[src/rtl/prn_free_list_ckpt_pkg.sv]
`default_nettype none
// +----------------------------------------------------------------------------+
// | prn_free_list_ckpt_pkg                                                     |
// | Shared widths, checkpoint record type and pointer-width helper.            |
// | Rev 1.0                                                                    |
// +----------------------------------------------------------------------------+
package prn_free_list_ckpt_pkg;

   // Ring pointers carry one extra wrap bit above the index.
   function automatic int calc_ptr_w(input int depth);
      return $clog2(depth) + 1;
   endfunction

   localparam int PRF_W  = $clog2(64);
   localparam int PTR_W  = calc_ptr_w(64 - 32);
   localparam int CKPT_W = $clog2(4);

   typedef struct packed {
      logic [PTR_W-1:0] head;
      logic             valid;
   } free_list_ckpt_t;

endpackage
`default_nettype wire

[src/rtl/prn_free_list_ckpt_lane_compactor.sv]
`default_nettype none
// +----------------------------------------------------------------------------+
// | lane_compactor                                                             |
// | Exclusive prefix sum of a lane-valid vector: per-lane offset and total.    |
// | Rev 1.0                                                                    |
// +----------------------------------------------------------------------------+
module lane_compactor
   import prn_free_list_ckpt_pkg::*;
#(
   parameter int LANES = 2,
   parameter int CNT_W = $clog2(LANES + 1)
) (
   input  logic [LANES-1:0] valid,
   output logic [CNT_W-1:0] offset [LANES],
   output logic [CNT_W-1:0] total
);

   always_comb begin
      logic [CNT_W-1:0] v_sum;
      v_sum = '0;
      for (int i = 0; i < LANES; i++) begin
         offset[i] = v_sum;
         v_sum     = v_sum + CNT_W'(valid[i]);
      end
      total = v_sum;
   end

endmodule
`default_nettype wire

[src/rtl/prn_free_list_ckpt.sv]
`default_nettype none
// +----------------------------------------------------------------------------+
// | prn_free_list_ckpt                                                         |
// | Circular PRN free list: N-wide allocate, M-wide release, branch checkpoints|
// | Rev 1.0                                                                    |
// +----------------------------------------------------------------------------+
module prn_free_list_ckpt
   import prn_free_list_ckpt_pkg::*;
#(
   parameter int ALLOC_W   = 2,
   parameter int RET_W     = 2,
   parameter int PRF_DEPTH = 64,
   parameter int ARF_DEPTH = 32,
   parameter int NUM_CKPT  = 4,
   parameter int FL_DEPTH  = PRF_DEPTH - ARF_DEPTH
) (
   input  logic                          clk,
   input  logic                          rst_n,
   output logic [$clog2(PRF_DEPTH)-1:0]  alloc_prn [ALLOC_W],
   output logic [ALLOC_W-1:0]            alloc_valid,
   input  logic [ALLOC_W-1:0]            alloc_ready,
   input  logic [$clog2(PRF_DEPTH)-1:0]  ret_prn_prev [RET_W],
   input  logic [RET_W-1:0]              ret_valid,
   input  logic                          ckpt_save,
   input  logic                          ckpt_restore,
   input  logic [$clog2(NUM_CKPT)-1:0]   ckpt_tag,
   input  logic                          recov_arch_st,
   output logic [$clog2(FL_DEPTH):0]     free_cnt
);

   localparam int c_prf_w  = $clog2(PRF_DEPTH);
   localparam int c_idx_w  = $clog2(FL_DEPTH);
   localparam int c_ptr_w  = calc_ptr_w(FL_DEPTH);
   localparam int c_rcnt_w = $clog2(RET_W + 1);

   logic [c_prf_w-1:0]  r_ring [FL_DEPTH];
   logic [c_ptr_w-1:0]  r_head;
   logic [c_ptr_w-1:0]  r_commit_head;
   logic [c_ptr_w-1:0]  r_tail;
   logic [c_ptr_w-1:0]  r_ckpt_head [NUM_CKPT];

   logic                w_alloc_block;
   logic [c_ptr_w-1:0]  w_alloc_cnt;
   logic [c_ptr_w-1:0]  w_head_alloc;
   logic [c_ptr_w-1:0]  w_head_nxt;
   logic [c_ptr_w-1:0]  w_ckpt_sel;
   logic [c_ptr_w-1:0]  w_ret_cnt;
   logic [c_rcnt_w-1:0] w_ret_off [RET_W];
   logic [c_rcnt_w-1:0] w_ret_total;
   logic [c_idx_w-1:0]  w_wr_idx [RET_W];
   logic [c_ptr_w-1:0]  w_rst_dist;
   logic [c_ptr_w-1:0]  w_head_dist;

   assign free_cnt      = r_tail - r_head;
   assign w_alloc_block = recov_arch_st | ckpt_restore;

   generate
      for (genvar i = 0; i < ALLOC_W; i++) begin : g_alloc_lane
         logic [c_ptr_w-1:0] w_rd_ptr;
         assign w_rd_ptr       = r_head + c_ptr_w'(i);
         assign alloc_prn[i]   = r_ring[w_rd_ptr[c_idx_w-1:0]];
         assign alloc_valid[i] = rst_n & ~w_alloc_block & (free_cnt > c_ptr_w'(i));
      end
   endgenerate

   // Only the leading run of valid&ready lanes is granted; a ready lane after a gap waits.
   always_comb begin
      logic v_run;
      v_run       = 1'b1;
      w_alloc_cnt = '0;
      for (int i = 0; i < ALLOC_W; i++) begin
         v_run       = v_run & alloc_valid[i] & alloc_ready[i];
         w_alloc_cnt = w_alloc_cnt + c_ptr_w'(v_run);
      end
   end

   lane_compactor #(
      .LANES (RET_W),
      .CNT_W (c_rcnt_w)
   ) u_ret_compactor (
      .valid  (ret_valid),
      .offset (w_ret_off),
      .total  (w_ret_total)
   );

   assign w_ret_cnt = c_ptr_w'(w_ret_total);

   generate
      for (genvar j = 0; j < RET_W; j++) begin : g_ret_lane
         logic [c_ptr_w-1:0] w_wr_ptr;
         assign w_wr_ptr    = r_tail + c_ptr_w'(w_ret_off[j]);
         assign w_wr_idx[j] = w_wr_ptr[c_idx_w-1:0];
      end
   endgenerate

   assign w_head_alloc = r_head + w_alloc_cnt;
   assign w_ckpt_sel   = r_ckpt_head[ckpt_tag];

   // Recovery lands on the committed head including the lanes retiring this cycle.
   always_comb begin
      w_head_nxt = w_head_alloc;
      if (recov_arch_st) begin
         w_head_nxt = r_commit_head + w_ret_cnt;
      end else if (ckpt_restore) begin
         w_head_nxt = w_ckpt_sel;
      end
   end

   always_ff @(posedge clk or negedge rst_n) begin
      if (!rst_n) begin
         for (int k = 0; k < FL_DEPTH; k++) begin
            r_ring[k] <= c_prf_w'(ARF_DEPTH + k);
         end
         r_head        <= '0;
         r_commit_head <= '0;
         r_tail        <= c_ptr_w'(FL_DEPTH);
         for (int c = 0; c < NUM_CKPT; c++) begin
            r_ckpt_head[c] <= '0;
         end
      end else begin
         r_head        <= w_head_nxt;
         r_tail        <= r_tail + w_ret_cnt;
         r_commit_head <= r_commit_head + w_ret_cnt;
         for (int j = 0; j < RET_W; j++) begin
            if (ret_valid[j]) begin
               r_ring[w_wr_idx[j]] <= ret_prn_prev[j];
            end
         end
         if (ckpt_save && !w_alloc_block) begin
            r_ckpt_head[ckpt_tag] <= w_head_alloc;
         end
      end
   end

   assign w_rst_dist  = w_ckpt_sel - r_commit_head;
   assign w_head_dist = r_head - r_commit_head;

   a_free_cnt_bound: assert property (@(posedge clk) disable iff (!rst_n)
      free_cnt <= c_ptr_w'(FL_DEPTH));

   a_restore_range: assert property (@(posedge clk) disable iff (!rst_n)
      (ckpt_restore && !recov_arch_st) |-> (w_rst_dist <= w_head_dist));

endmodule
`default_nettype wire

[config.mk]
export PLATFORM = ihp-sg13g2
export DESIGN_NAME = prn_free_list_ckpt
export DESIGN_NICKNAME = d
export VERILOG_FILES = /design/src/rtl/prn_free_list_ckpt_pkg.sv /design/src/rtl/prn_free_list_ckpt_lane_compactor.sv /design/src/rtl/prn_free_list_ckpt.sv
export SDC_FILE = /design/constraint.sdc
export NUM_CORES = 1
export LEC_CHECK = 0
export BUFFER_PORTS_ARGS = -buffer_cell sg13g2_buf_4
export CAP_MARGIN = 20
export CELL_PAD_IN_SITES_DETAIL_PLACEMENT = 0
export CELL_PAD_IN_SITES_GLOBAL_PLACEMENT = 1
export CORE_ASPECT_RATIO = 1.4
export CORE_MARGIN = 30
export CORE_UTILIZATION = 45
export DETAILED_ROUTE_END_ITERATION = 10
export HOLD_SLACK_MARGIN = 0.06
export PLACE_DENSITY_LB_ADDON = 0.3
export SLEW_MARGIN = 0
export SYNTH_ARGS = -nofsm -noshare
export SYNTH_HDL_FRONTEND = slang
export SYNTH_SLANG_ARGS = --single-unit
export TNS_END_PERCENT = 10
[constraint.sdc]
create_clock -name clk -period 2.4 [get_ports clk]
set_clock_uncertainty 0.1 [all_clocks]
set_input_delay 0.48 -clock clk [delete_from_list [all_inputs] [get_ports clk]]
set_output_delay 0.48 -clock clk [all_outputs]
set_load 0.02 [all_outputs]
==> metrics.txt, run 1 <==
# TYPE chip_impl_metric gauge
chip_impl_info{name="outcome",value="completed"} 1
chip_impl_metric{name="static_leakage",unit="uW"} 2.071
chip_impl_metric{name="final_max_slew_viol_count",unit=""} 0
chip_impl_metric{name="worstRegToRegCells",unit=""} 13
chip_impl_metric{name="design.die.area",unit="mm^2"} 0.09465
chip_impl_metric{name="finalHoldViolCount",unit=""} 0
chip_impl_metric{name="drv.max_cap_violation_count",unit=""} 0
chip_impl_metric{name="number_of_global_route_vias_before_repair",unit=""} 13390
chip_impl_metric{name="congestion_overflow_gr",unit=""} 0
chip_impl_metric{name="floorplan.io_pins",unit=""} 43
chip_impl_metric{name="cts_inserted_buffers",unit=""} 39
chip_impl_metric{name="holdBufCountCts",unit=""} 0
chip_impl_metric{name="initial_utilization",unit="%"} 45.27
chip_impl_metric{name="synthDominantCellAreaShare",unit="%"} 41.77
chip_impl_metric{name="clock_latency",unit="ns"} 0.26
chip_impl_metric{name="syn_area_per_cell",unit="um^2"} 15.76
chip_impl_metric{name="port_buffers",unit=""} 42
chip_impl_metric{name="ys_warn_count",unit=""} 1
chip_impl_metric{name="hpwlAfterDp",unit="mm"} 59.06
chip_impl_metric{name="synthCells",unit=""} 1742
chip_impl_metric{name="max_freq",unit="GHz"} 0.4298
chip_impl_metric{name="route.antenna.remaining_nets",unit=""} 0
chip_impl_metric{name="crit_path_max_fanout",unit=""} 7
chip_impl_info{name="series_of_cell_instances_along_the_critical_path",value="buf_4 -> buf_2 -> buf_2 -> mux2_1 -> mux4_1 -> mux2_1 -> a21oi_1 -> buf_4"} 1
chip_impl_info{name="synthFlopType",value="dfrbpq_1"} 1
chip_impl_metric{name="diodes",unit=""} 0
chip_impl_metric{name="route.layer.metal2.wl",unit="mm"} 38.11
chip_impl_metric{name="drv_fanout",unit=""} 0
chip_impl_metric{name="route.vias.total",unit=""} 14080
chip_impl_metric{name="synth.yosys.seq_area_share",unit="%"} 41.77
chip_impl_metric{name="count_of_tritonroute_iterations_in_the_first_routing_pass",unit=""} 5
chip_impl_metric{name="final.hold.worst_slack",unit="ns"} 0.1834
chip_impl_metric{name="timing.final.crit_period",unit="ns"} 2.327
chip_impl_metric{name="antenna_found_initial",unit=""} 0
chip_impl_metric{name="wirelength",unit="mm"} 74.99
chip_impl_metric{name="worstPathBufferInverterCount",unit=""} 4
chip_impl_metric{name="die_boundary_height",unit="um"} 352.2
chip_impl_metric{name="post-place-cells",unit=""} 1818
chip_impl_metric{name="worst-path-stages",unit=""} 8
chip_impl_metric{name="drc",unit=""} 0
chip_impl_metric{name="floorplan.rows",unit=""} 77
chip_impl_metric{name="grt_start_max_net_pins",unit=""} 9
chip_impl_info{name="synth_top_area_cell",value="dfrbpq_1"} 1
chip_impl_metric{name="cp.required",unit="ns"} 1.82
chip_impl_metric{name="synth_area",unit="mm^2"} 0.02745
chip_impl_info{name="critical_path.startpoint_type",value="register"} 1
chip_impl_metric{name="wl_metal4",unit="mm"} 7.390
chip_impl_metric{name="rrSetupSlack",unit="ns"} 0.28
chip_impl_metric{name="worst_path_largest_cell_delay",unit="ns"} 0.22
chip_impl_info{name="post-synth-top-count-cell",value="nand2_1"} 1
chip_impl_metric{name="cts.sinks",unit=""} 234
chip_impl_info{name="rsz0062_at_grt",value="true"} 1
chip_impl_metric{name="h_tree_level_count",unit=""} 3
chip_impl_metric{name="hold_depth",unit=""} 1
chip_impl_metric{name="setup_viol",unit=""} 0
chip_impl_info{name="route.top_layer_used",value="Metal5"} 1
chip_impl_metric{name="detail_route.wl_per_cell",unit="um"} 40.19
chip_impl_metric{name="grt_first_pass_wirelength",unit="mm"} 108.2
chip_impl_metric{name="timing.final.crit_share",unit="%"} 96.94
chip_impl_metric{name="share_of_post_route_cells_with_drive_strength_above_1",unit="%"} 8.682
chip_impl_metric{name="post_layout_nonfiller_instances",unit=""} 1866
chip_impl_metric{name="detailed_place.area",unit="mm^2"} 0.02814
chip_impl_metric{name="wl_metal3",unit="mm"} 29.44
chip_impl_metric{name="dr.first_iter.drc_count",unit=""} 1273
chip_impl_info{name="cts_tree",value="done"} 1
chip_impl_metric{name="timing.max_slew.rel_slack",unit="%"} 80.44
chip_impl_metric{name="worst_pin_slew",unit="ns"} 0.4905
chip_impl_metric{name="yosys.cell_types.count",unit=""} 34
chip_impl_metric{name="gpl.final_weighted_congestion",unit=""} 0.5322
chip_impl_info{name="holdCritPathClass",value="register to register"} 1
chip_impl_info{name="cts_root_buf",value="buf_16"} 1
chip_impl_metric{name="ctsLongestPathBuffers",unit=""} 3
chip_impl_metric{name="worst_setup_hold_path_clk_slew",unit="ns"} 0.02
chip_impl_metric{name="vdd_ir_drop_max",unit="V"} 0.01540
chip_impl_info{name="post_synth_main_area_contributors",value="dfrbpq_1 42%, mux4_1 11%, nand2_1 8.5%"} 1
chip_impl_metric{name="power-per-cell-area",unit="mW/mm^2"} 681.8
chip_impl_metric{name="critical_path_data_arrival_time",unit="ns"} 1.75
chip_impl_info{name="cp_slowest_cell",value="dfrbpq_1"} 1
chip_impl_metric{name="gr-usage-all-layers",unit="%"} 10.27
chip_impl_metric{name="avgViaCountPerCell",unit=""} 7.543
chip_impl_metric{name="nNetsFinal",unit=""} 1888
chip_impl_info{name="cp_top_family",value="buffers and inverters"} 1
chip_impl_metric{name="die_width",unit="um"} 268.7
chip_impl_metric{name="yosys_register_bits",unit=""} 234
chip_impl_metric{name="stdcell_area",unit="mm^2"} 0.03022
chip_impl_info{name="critical_path_class",value="register to primary output"} 1
chip_impl_metric{name="synth.net_count",unit=""} 1765
chip_impl_metric{name="tapcell.inserted",unit=""} 0
chip_impl_info{name="yosys-top-cells-count",value="320 x nand2_1, 234 x dfrbpq_1, 158 x a22oi_1, 147 x o21ai_1, 139 x nor2_1"} 1
chip_impl_info{name="endpoint_kind",value="primary output"} 1
chip_impl_metric{name="floorplan.core_area",unit="mm^2"} 0.06063
chip_impl_metric{name="area_delta_synth_final",unit="%"} 10.10
==> registers in the layout (all words and copies together), names as in the netlist <==
signal,cells
r_ckpt_head,24
r_ring,192
r_commit_head,6
r_head,6
r_tail,6
==> final cells by class <==
| cell class | instances | area (um^2) |
|---|---|---|
| fillers | 3513 | 30410 |
| repair buffers | 299 | 2684 |
| flip-flops and latches | 234 | 11470 |
| clock buffers | 42 | 1905 |
| inverters | 73 | 401.0 |
| multi-input cells | 1218 | 13770 |
==> timing repair <==
action | CTS | global route
setup buffers | 1 | 5
gates resized for setup | 10 | 29
setup endpoints to repair | 10 | 15
pin swaps | 2 | 5
==> worst paths after layout <==
| kind | start | end |
|---|---|---|
| max in group asynchronous | rst_n | r_ckpt_head[14]$_DFFE_PN0P_ |
| min in group asynchronous | rst_n | r_ring[70]$_DFF_PN1_ |
| worst max-delay path | r_head[1]$_DFF_PN0_ | alloc_prn[0] |
| worst min-delay path | r_tail[5]$_DFF_PN1_ | r_tail[5]$_DFF_PN1_ |
| worst max register to register | r_head[1]$_DFF_PN0_ | r_ckpt_head[9]$_DFFE_PN0P_ |
| worst min register to register | r_tail[5]$_DFF_PN1_ | r_tail[5]$_DFF_PN1_ |
==> layer usage <==
layer | track usage, % | vias up
Metal1 | - | 6570
Metal2 | 27.69 | 6768
Metal3 | 14.01 | 726
Metal4 | 1.055 | 12
Metal5 | 0 | -
==> logic make-up after synthesis <==
logic type | Yosys count | share of synthesized area, %
compound gates | 421 | 15.67
xor+xnor | 29 | 1.534
buf+inv | 290 | 8.232
flops | 234 | 41.77
mux | 114 | 13.50
simple gates | 654 | 19.29
==> worst reg2reg max path, stage delays in order (launching register included) <==
cell and delay (ns):
dfrbpq_1 0.22, buf_4 0.15, buf_2 0.12, nand2b_1 0.10, nand3_1 0.16, a21oi_2 0.14, a21oi_1 0.10, a21oi_2 0.20
buf_2 0.18, buf_1 0.13, buf_1 0.17, buf_1 0.12, o21ai_1 0.07, nand3_1 0.04
==> metrics by stage <==
stage / total power (uW) / setup slack, ns / setup TNS [ns] / utilization, %
after floorplan: 13780 / 0.4147 / 0 / -
after global placement: 16490 / 0.1364 / 0 / 46.39
after detailed placement: 16610 / 0.1055 / 0 / 46.41
after CTS: 20460 / -0.005705 / -0.005705 / 49.61
after global routing: 21490 / -0.02531 / -0.08213 / 49.84
final: 20600 / 0.07343 / 0 / 49.84
==> power breakdown <==
group          total [uW]  switching, uW  internal, uW
clock network        3810           1270          2550
logic                8060           4220          3840
registers            8730           1010          7720
total               20600           6500         14100
==> cell usage in the layout (no fill, tap or decap), types with 2 or more instances in the layout <==
cell / count
a21oi_1: 61
nor3_2: 3
buf_2: 39
and3_1: 2
inv_2: 2
nor2b_1: 14
a21o_1: 48
and2_1: 33
or4_1: 16
nor2b_2: 2
buf_1: 204
dfrbpq_1: 233
buf_8: 4
mux2_1: 31
buf_4: 52
nor4_1: 2
xor2_1: 9
a22oi_1: 158
or2_1: 20
buf_16: 42
nand3_1: 44
a221oi_1: 2
nor3_1: 14
o21ai_1: 147
nor2_2: 7
nand2_1: 320
a21oi_2: 5
nand2b_1: 14
inv_1: 71
mux4_1: 82
xnor2_1: 20
nand4_1: 9
nor2_1: 139
nand3b_1: 7
or3_1: 4
No activity file was read; power rests on OpenSTA's default activity.
==> run 2: changes to the inputs <==
- SETUP_SLACK_MARGIN: default -> 0.15
- TNS_END_PERCENT: 10 -> default
==> run 2 against run 1 <==
Compared with the run above: die area did not move; clock power barely moved; final area rose by 2.8%; fmax rose by 6.0%; sequential cell count did not move; hold slack barely moved; count of clock-buffer cells in the layout did not move; global-route usage barely moved; total power rose by 3.5%; first-iteration DRC count fell by 4.9%; critical endpoint is now alloc_prn[7]; final cell count rose by 1.1%; critical path depth did not move.
==> metrics.txt, run 2 (synthesized netlist as in run 1, its figures left out) <==
# TYPE chip_impl_metric gauge
chip_impl_info{name="outcome",value="completed"} 1
chip_impl_info{name="rsz0062_at_grt",value="true"} 1
chip_impl_metric{name="critical_path_data_arrival_time",unit="ns"} 1.61
chip_impl_metric{name="detailed_place.area",unit="mm^2"} 0.02814
chip_impl_metric{name="post-place-cells",unit=""} 1818
chip_impl_metric{name="cts.sinks",unit=""} 234
chip_impl_metric{name="cts_inserted_buffers",unit=""} 39
chip_impl_metric{name="grt_start_max_net_pins",unit=""} 9
chip_impl_metric{name="crit_path_max_fanout",unit=""} 8
chip_impl_metric{name="finalHoldViolCount",unit=""} 0
chip_impl_metric{name="avgViaCountPerCell",unit=""} 7.492
chip_impl_metric{name="final_max_slew_viol_count",unit=""} 0
chip_impl_metric{name="count_of_tritonroute_iterations_in_the_first_routing_pass",unit=""} 5
chip_impl_metric{name="postLayoutCoreUtil",unit="%"} 51.23
chip_impl_metric{name="post_layout_nonfiller_instances",unit=""} 1886
chip_impl_info{name="registers.top_by_ff_count",value="r_ring"} 1
chip_impl_metric{name="cp.required",unit="ns"} 1.82
chip_impl_metric{name="number_of_global_route_vias_before_repair",unit=""} 13420
chip_impl_info{name="layout_common_cells",value="318 x nand2_1, 230 x dfrbpq_1, 205 x buf_1, 158 x a22oi_1, 147 x o21ai_1"} 1
chip_impl_metric{name="initial_utilization",unit="%"} 45.27
chip_impl_metric{name="die_width",unit="um"} 268.7
chip_impl_metric{name="hpwlAfterDp",unit="mm"} 59.06
chip_impl_info{name="critical_path.startpoint_type",value="register"} 1
chip_impl_info{name="top_usage_layer",value="Metal2"} 1
chip_impl_metric{name="timing.final.crit_period",unit="ns"} 2.194
chip_impl_metric{name="nNetsFinal",unit=""} 1908
chip_impl_info{name="cts_tree",value="done"} 1
chip_impl_metric{name="clock_latency",unit="ns"} 0.26
chip_impl_metric{name="setup_viol",unit=""} 0
chip_impl_metric{name="max_freq",unit="GHz"} 0.4558
chip_impl_metric{name="ctsLongestPathBuffers",unit=""} 3
chip_impl_metric{name="route.vias.total",unit=""} 14130
chip_impl_metric{name="timing.final.crit_share",unit="%"} 91.41
chip_impl_metric{name="power.total",unit="uW"} 21320
chip_impl_metric{name="share_of_post_route_cells_with_drive_strength_above_1",unit="%"} 11.03
chip_impl_metric{name="stdcell_area",unit="mm^2"} 0.03106
chip_impl_info{name="holdCritPathClass",value="register to register"} 1
chip_impl_info{name="critical_path_class",value="register to primary output"} 1
chip_impl_metric{name="floorplan.rows",unit=""} 77
chip_impl_metric{name="drv_fanout",unit=""} 0
chip_impl_metric{name="combinationalPowerShare",unit="%"} 41.1
chip_impl_metric{name="diodes",unit=""} 0
chip_impl_metric{name="drv.max_cap_violation_count",unit=""} 0
chip_impl_info{name="endpoint_kind",value="primary output"} 1
chip_impl_metric{name="static_leakage",unit="uW"} 2.045
chip_impl_metric{name="worst_setup_hold_path_clk_slew",unit="ns"} 0.02
chip_impl_metric{name="detail_route.wl_per_cell",unit="um"} 40.07
chip_impl_metric{name="die_boundary_height",unit="um"} 352.2
chip_impl_info{name="most_common_cell_after_layout_fill_and_taps_aside",value="nand2_1"} 1
chip_impl_metric{name="power-per-cell-area",unit="mW/mm^2"} 686.2
chip_impl_metric{name="congestion_overflow_gr",unit=""} 0
chip_impl_metric{name="p_seq_share",unit="%"} 41.0
chip_impl_metric{name="floorplan.io_pins",unit=""} 43
chip_impl_metric{name="pwr-share-clk",unit="%"} 17.9
chip_impl_metric{name="route.antenna.remaining_nets",unit=""} 0
chip_impl_metric{name="grt_util_metal2",unit="%"} 27.80
chip_impl_metric{name="dr.first_iter.drc_count",unit=""} 1211
chip_impl_metric{name="gpl.final_weighted_congestion",unit=""} 0.5322
chip_impl_metric{name="antenna_found_initial",unit=""} 0
chip_impl_metric{name="worst_pin_slew",unit="ns"} 0.4774
chip_impl_metric{name="h_tree_level_count",unit=""} 3
chip_impl_metric{name="drc",unit=""} 0
chip_impl_metric{name="p_sw_share",unit="%"} 31.23
chip_impl_metric{name="cellInternalPower",unit="uW"} 14660
chip_impl_metric{name="largest_register_ff_count",unit=""} 192
chip_impl_metric{name="grt_first_pass_wirelength",unit="mm"} 108.5
chip_impl_info{name="cts_root_buf",value="buf_16"} 1
chip_impl_metric{name="port_buffers",unit=""} 42
chip_impl_metric{name="switching_power_total",unit="uW"} 6658
chip_impl_metric{name="timing.max_slew.rel_slack",unit="%"} 80.96
chip_impl_metric{name="floorplan.core_area",unit="mm^2"} 0.06063
chip_impl_metric{name="vdd_ir_drop_max",unit="V"} 0.01543
chip_impl_metric{name="gr-usage-all-layers",unit="%"} 10.29
chip_impl_info{name="top_flop_regs",value="r_ring (192), r_ckpt_head (24)"} 1
chip_impl_metric{name="design.die.area",unit="mm^2"} 0.09465
chip_impl_metric{name="wirelength",unit="mm"} 75.57
chip_impl_metric{name="tapcell.inserted",unit=""} 0
chip_impl_metric{name="grt_util_metal4",unit="%"} 1.014
chip_impl_metric{name="finalSetupTns",unit="ns"} 0
chip_impl_metric{name="area_delta_synth_final",unit="%"} 13.17
chip_impl_metric{name="gr-usage-metal3",unit="%"} 14.04
## run 2: stage by stage
stage                     hold slack [ns]  setup slack (ns)
after detailed placement           0.1791            0.1055
after global placement             0.1724            0.1364
final                              0.1838            0.2061
after floorplan                    0.1622            0.4147
after CTS                          0.1859            0.1267
after global routing               0.2046            0.1056
## run 2: final timing paths
| check | start | end | slack (ns) | depth (start not counted) |
|---|---|---|---|---|
| setup / recovery | r_head[1]$_DFF_PN0_ | alloc_prn[7] | 0.21 | 8 |
| hold / removal | r_ckpt_head[19]$_DFFE_PN0P_ | r_ckpt_head[19]$_DFFE_PN0P_ | 0.18 | 2 |
| setup reg to reg | r_head[5]$_DFF_PN0_ | r_ckpt_head[9]$_DFFE_PN0P_ | 0.30 | 12 |
| hold reg to reg | r_ckpt_head[19]$_DFFE_PN0P_ | r_ckpt_head[19]$_DFFE_PN0P_ | 0.18 | 2 |
| max in group asynchronous | rst_n | r_ckpt_head[14]$_DFFE_PN0P_ | 0.78 | 5 |
| min in group asynchronous | rst_n | r_ring[94]$_DFF_PN1_ | 0.53 | 2 |
## run 2: power groups by stage
stage / registers [uW] / clock network, uW / logic [uW]
final: 8740 / 3810 / 8760
after global routing: 8880 / 3950 / 9380
after CTS: 8720 / 3820 / 8130
after detailed placement: 8750 / 0 / 7860
after global placement: 8710 / 0 / 7780
after floorplan: 8210 / 0 / 5570
## run 2: per-layer routing
layer / part of all wire, % / wire length (um)
Metal5: 0.095 / 72
Metal4: 10 / 7673
Metal3: 39 / 29330
Metal2: 51 / 38490
## run 2: final cells by class
cell class	count	area (um^2)
inverter	73	410.1
multi-input combinational	1218	13850
sequential	234	11470
timing repair buffer	319	3424
clock buffer	42	1905
fill	3441	29570
## run 2: critical path: stages (launching register included)
cell      delay (ns)
dfrbpq_2        0.24
inv_4           0.06
buf_16          0.09
o21ai_1         0.25
a21o_1          0.19
mux4_1          0.24
nand2_2         0.07
o21ai_1         0.06
buf_4           0.14
## run 2: what timing repair did
| item | 4_1_cts | 5_1_grt |
|---|---|---|
| hold buffers | 0 | 0 |
| setup buffers | 7 | 19 |
| gates resized for setup | 59 | 85 |
| pin swaps | 6 | 16 |
| setup endpoints to repair | 15 | 20 |
==> run 3: changes to the inputs <==
- clock period: 2.4 -> 2.16 ns (I/O delays scaled with it)
==> run 3 against run 2 <==
Compared with the run above: sequential cell count unchanged; combinational power grew 19%; die area did not move; utilization rose by 1.5 points; largest cell class unchanged.
==> metrics.txt, run 3 (synthesized netlist as in run 1, its figures left out) <==
# TYPE chip_impl_metric gauge
chip_impl_metric{name="rrSetupSlack",unit="ns"} 0.08
chip_impl_metric{name="dr.first_iter.drc_count",unit=""} 1307
chip_impl_metric{name="design.die.area",unit="mm^2"} 0.09465
chip_impl_metric{name="critical_path_data_arrival_time",unit="ns"} 1.62
chip_impl_metric{name="worst_pin_slew",unit="ns"} 0.4242
chip_impl_metric{name="cts.sinks",unit=""} 234
chip_impl_metric{name="largest_register_ff_count",unit=""} 192
chip_impl_info{name="cp_top_family",value="multiplexers"} 1
chip_impl_metric{name="grt_first_pass_wirelength",unit="mm"} 110.7
chip_impl_metric{name="count_of_tritonroute_iterations_in_the_first_routing_pass",unit=""} 5
chip_impl_metric{name="clock_latency",unit="ns"} 0.27
chip_impl_metric{name="crit_path_max_fanout",unit=""} 7
chip_impl_metric{name="worstRegToRegCells",unit=""} 17
chip_impl_info{name="top_flop_regs",value="r_ring (192), r_ckpt_head (24)"} 1
chip_impl_metric{name="floorplan.rows",unit=""} 77
chip_impl_metric{name="hpwlAfterDp",unit="mm"} 59.47
chip_impl_metric{name="register_area",unit="mm^2"} 0.01147
chip_impl_metric{name="hold_depth",unit=""} 2
chip_impl_metric{name="diodes",unit=""} 0
chip_impl_metric{name="floorplan.core_area",unit="mm^2"} 0.06063
chip_impl_info{name="reg2reg_from",value="r_head[1]$_DFF_PN0_"} 1
chip_impl_metric{name="die_boundary_height",unit="um"} 352.2
chip_impl_metric{name="static_leakage",unit="uW"} 2.004
chip_impl_metric{name="drv.max_cap_violation_count",unit=""} 0
chip_impl_metric{name="grt_start_max_net_pins",unit=""} 9
chip_impl_info{name="most_common_cell_after_layout_fill_and_taps_aside",value="nand2_1"} 1
chip_impl_metric{name="congestion_overflow_gr",unit=""} 0
chip_impl_metric{name="drc",unit=""} 0
chip_impl_metric{name="worst_path_largest_cell_delay",unit="ns"} 0.27
chip_impl_metric{name="avgViaCountPerCell",unit=""} 7.511
chip_impl_metric{name="detailed_place.area",unit="mm^2"} 0.02852
chip_impl_info{name="critical_path_class",value="register to primary output"} 1
chip_impl_metric{name="h_tree_level_count",unit=""} 3
chip_impl_info{name="hp-start",value="r_ckpt_head[19]$_DFFE_PN0P_"} 1
chip_impl_metric{name="route.antenna.remaining_nets",unit=""} 0
chip_impl_metric{name="vdd_ir_drop_max",unit="V"} 0.02170
chip_impl_metric{name="final_max_slew_viol_count",unit=""} 0
chip_impl_metric{name="floorplan.io_pins",unit=""} 43
chip_impl_metric{name="number_of_global_route_vias_before_repair",unit=""} 13760
chip_impl_info{name="series_of_cell_instances_along_the_critical_path",value="inv_4 -> buf_16 -> buf_16 -> mux2_2 -> nand2_2 -> o21ai_1 -> mux4_1 -> nand2_1 -> o21ai_1 -> buf_4"} 1
chip_impl_metric{name="route.vias.total",unit=""} 14690
chip_impl_metric{name="wirelength",unit="mm"} 77.12
chip_impl_info{name="rsz0062_at_grt",value="true"} 1
chip_impl_metric{name="drv_fanout",unit=""} 0
chip_impl_metric{name="share_of_post_route_cells_with_drive_strength_above_1",unit="%"} 12.63
chip_impl_info{name="critical_path.startpoint_type",value="register"} 1
chip_impl_metric{name="multi_input_gate_area_in_the_final_layout",unit="mm^2"} 0.01394
chip_impl_metric{name="power-per-cell-area",unit="mW/mm^2"} 760.9
chip_impl_metric{name="finalHoldViolCount",unit=""} 0
chip_impl_metric{name="initial_utilization",unit="%"} 45.27
chip_impl_metric{name="post-place-cells",unit=""} 1856
chip_impl_metric{name="nNetsFinal",unit=""} 1978
chip_impl_metric{name="worst_setup_hold_path_clk_slew",unit="ns"} 0.03
chip_impl_metric{name="cts_inserted_buffers",unit=""} 39
chip_impl_metric{name="setup_viol",unit=""} 0
chip_impl_metric{name="stdcell_area",unit="mm^2"} 0.03197
chip_impl_metric{name="fillerInstances",unit=""} 3399
chip_impl_metric{name="timing.final.crit_period",unit="ns"} 2.155
chip_impl_info{name="cts_tree",value="done"} 1
chip_impl_info{name="endpoint_kind",value="primary output"} 1
chip_impl_metric{name="gr-usage-all-layers",unit="%"} 10.49
chip_impl_metric{name="max_freq",unit="GHz"} 0.4641
chip_impl_info{name="cp_slowest_cell",value="dfrbpq_2"} 1
chip_impl_metric{name="detail_route.wl_per_cell",unit="um"} 39.43
chip_impl_metric{name="area_delta_synth_final",unit="%"} 16.47
chip_impl_metric{name="timing.final.crit_share",unit="%"} 99.75
chip_impl_metric{name="antenna_found_initial",unit=""} 0
chip_impl_metric{name="post_layout_nonfiller_instances",unit=""} 1956
chip_impl_info{name="cts_root_buf",value="buf_16"} 1
chip_impl_metric{name="power.total",unit="uW"} 24330
chip_impl_metric{name="finalSetupTns",unit="ns"} 0
chip_impl_info{name="holdCritPathClass",value="register to register"} 1
chip_impl_metric{name="gpl.final_weighted_congestion",unit=""} 0.5560
chip_impl_metric{name="worstPathBufferInverterCount",unit=""} 4
chip_impl_info{name="outcome",value="completed"} 1
chip_impl_info{name="registers.top_by_ff_count",value="r_ring"} 1
chip_impl_info{name="layout_common_cells",value="313 x nand2_1, 254 x buf_1, 229 x dfrbpq_1, 158 x a22oi_1, 147 x o21ai_1"} 1
chip_impl_info{name="hold_end",value="r_ckpt_head[19]$_DFFE_PN0P_"} 1
chip_impl_metric{name="ctsLongestPathBuffers",unit=""} 3
chip_impl_metric{name="cp.required",unit="ns"} 1.63
chip_impl_metric{name="preCtsSetupSlack",unit="ns"} -0.02452
chip_impl_metric{name="finalWorstSetupSlack",unit="ns"} 0.005339
chip_impl_metric{name="timing.max_slew.rel_slack",unit="%"} 83.08
chip_impl_metric{name="port_buffers",unit=""} 42
chip_impl_metric{name="die_width",unit="um"} 268.7
chip_impl_metric{name="tapcell.inserted",unit=""} 0
chip_impl_info{name="regToRegEndpoint",value="r_ckpt_head[0]$_DFFE_PN0P_"} 1
run 3: final cells by class:
type                       instances  share of cell area [%]
inverter                          73                   1.277
multi-input combinational       1218                   43.60
clock buffer                      42                   5.959
timing repair buffer             389                   13.27
sequential                       234                   35.89
run 3: what timing repair did:
item	CTS	global route
hold endpoints to repair	0	0
cloned	0	0
setup buffers	31	27
gates resized for setup	103	63
endpoints found under the setup margin	24	46
pin swaps	18	21
hold buffers	0	0
run 3: worst min-delay path: stages (launching register included):
cell and delay [ns]:
dfrbpq_1 0.17, nand2_1 0.03, o21ai_1 0.04
run 3: per-layer routing:
metal	wire (um)	share of wire [%]	vias to the layer above	track usage (%)
Metal3	30620	40	850	14.64
Metal5	60	0.078	-	0
Metal2	38830	50	7084	28.14
Metal4	7614	9.9	10	0.8026
Metal1	-	-	6748	-
run 3: worst max-delay path by stage:
| stage | from | to | slack [ns] | depth (start not counted) |
|---|---|---|---|---|
| after floorplan | r_head[0]$_DFF_PN0_ | alloc_prn[10] | 0.22 | 7 |
| after global placement | r_head[1]$_DFF_PN0_ | alloc_prn[2] | -0.03 | 8 |
| after detailed placement | r_head[1]$_DFF_PN0_ | alloc_prn[6] | -0.02 | 9 |
| after CTS | r_head[1]$_DFF_PN0_ | alloc_prn[2] | -0.03 | 10 |
| after global routing | r_head[1]$_DFF_PN0_ | alloc_prn[4] | -0.12 | 9 |
| final | r_head[1]$_DFF_PN0_ | alloc_prn[7] | 0.005 | 10 |
run 3: per-stage QoR:
step / utilization [%] / hold slack, ns
6_report: 52.73 / 0.1816
5_1_grt: 52.73 / 0.2017
4_1_cts: 51.57 / 0.1835
3_5_place_dp: 47.03 / 0.1765
3_3_place_gp: 47.03 / 0.1730
2_1_floorplan: - / 0.1622
run 3: power breakdown:
group	internal [uW]	switching, uW	total [uW]
sequential	8580	1040	9620
clock	2830	1430	4260
combinational	5260	5180	10400
total	16700	7650	24300
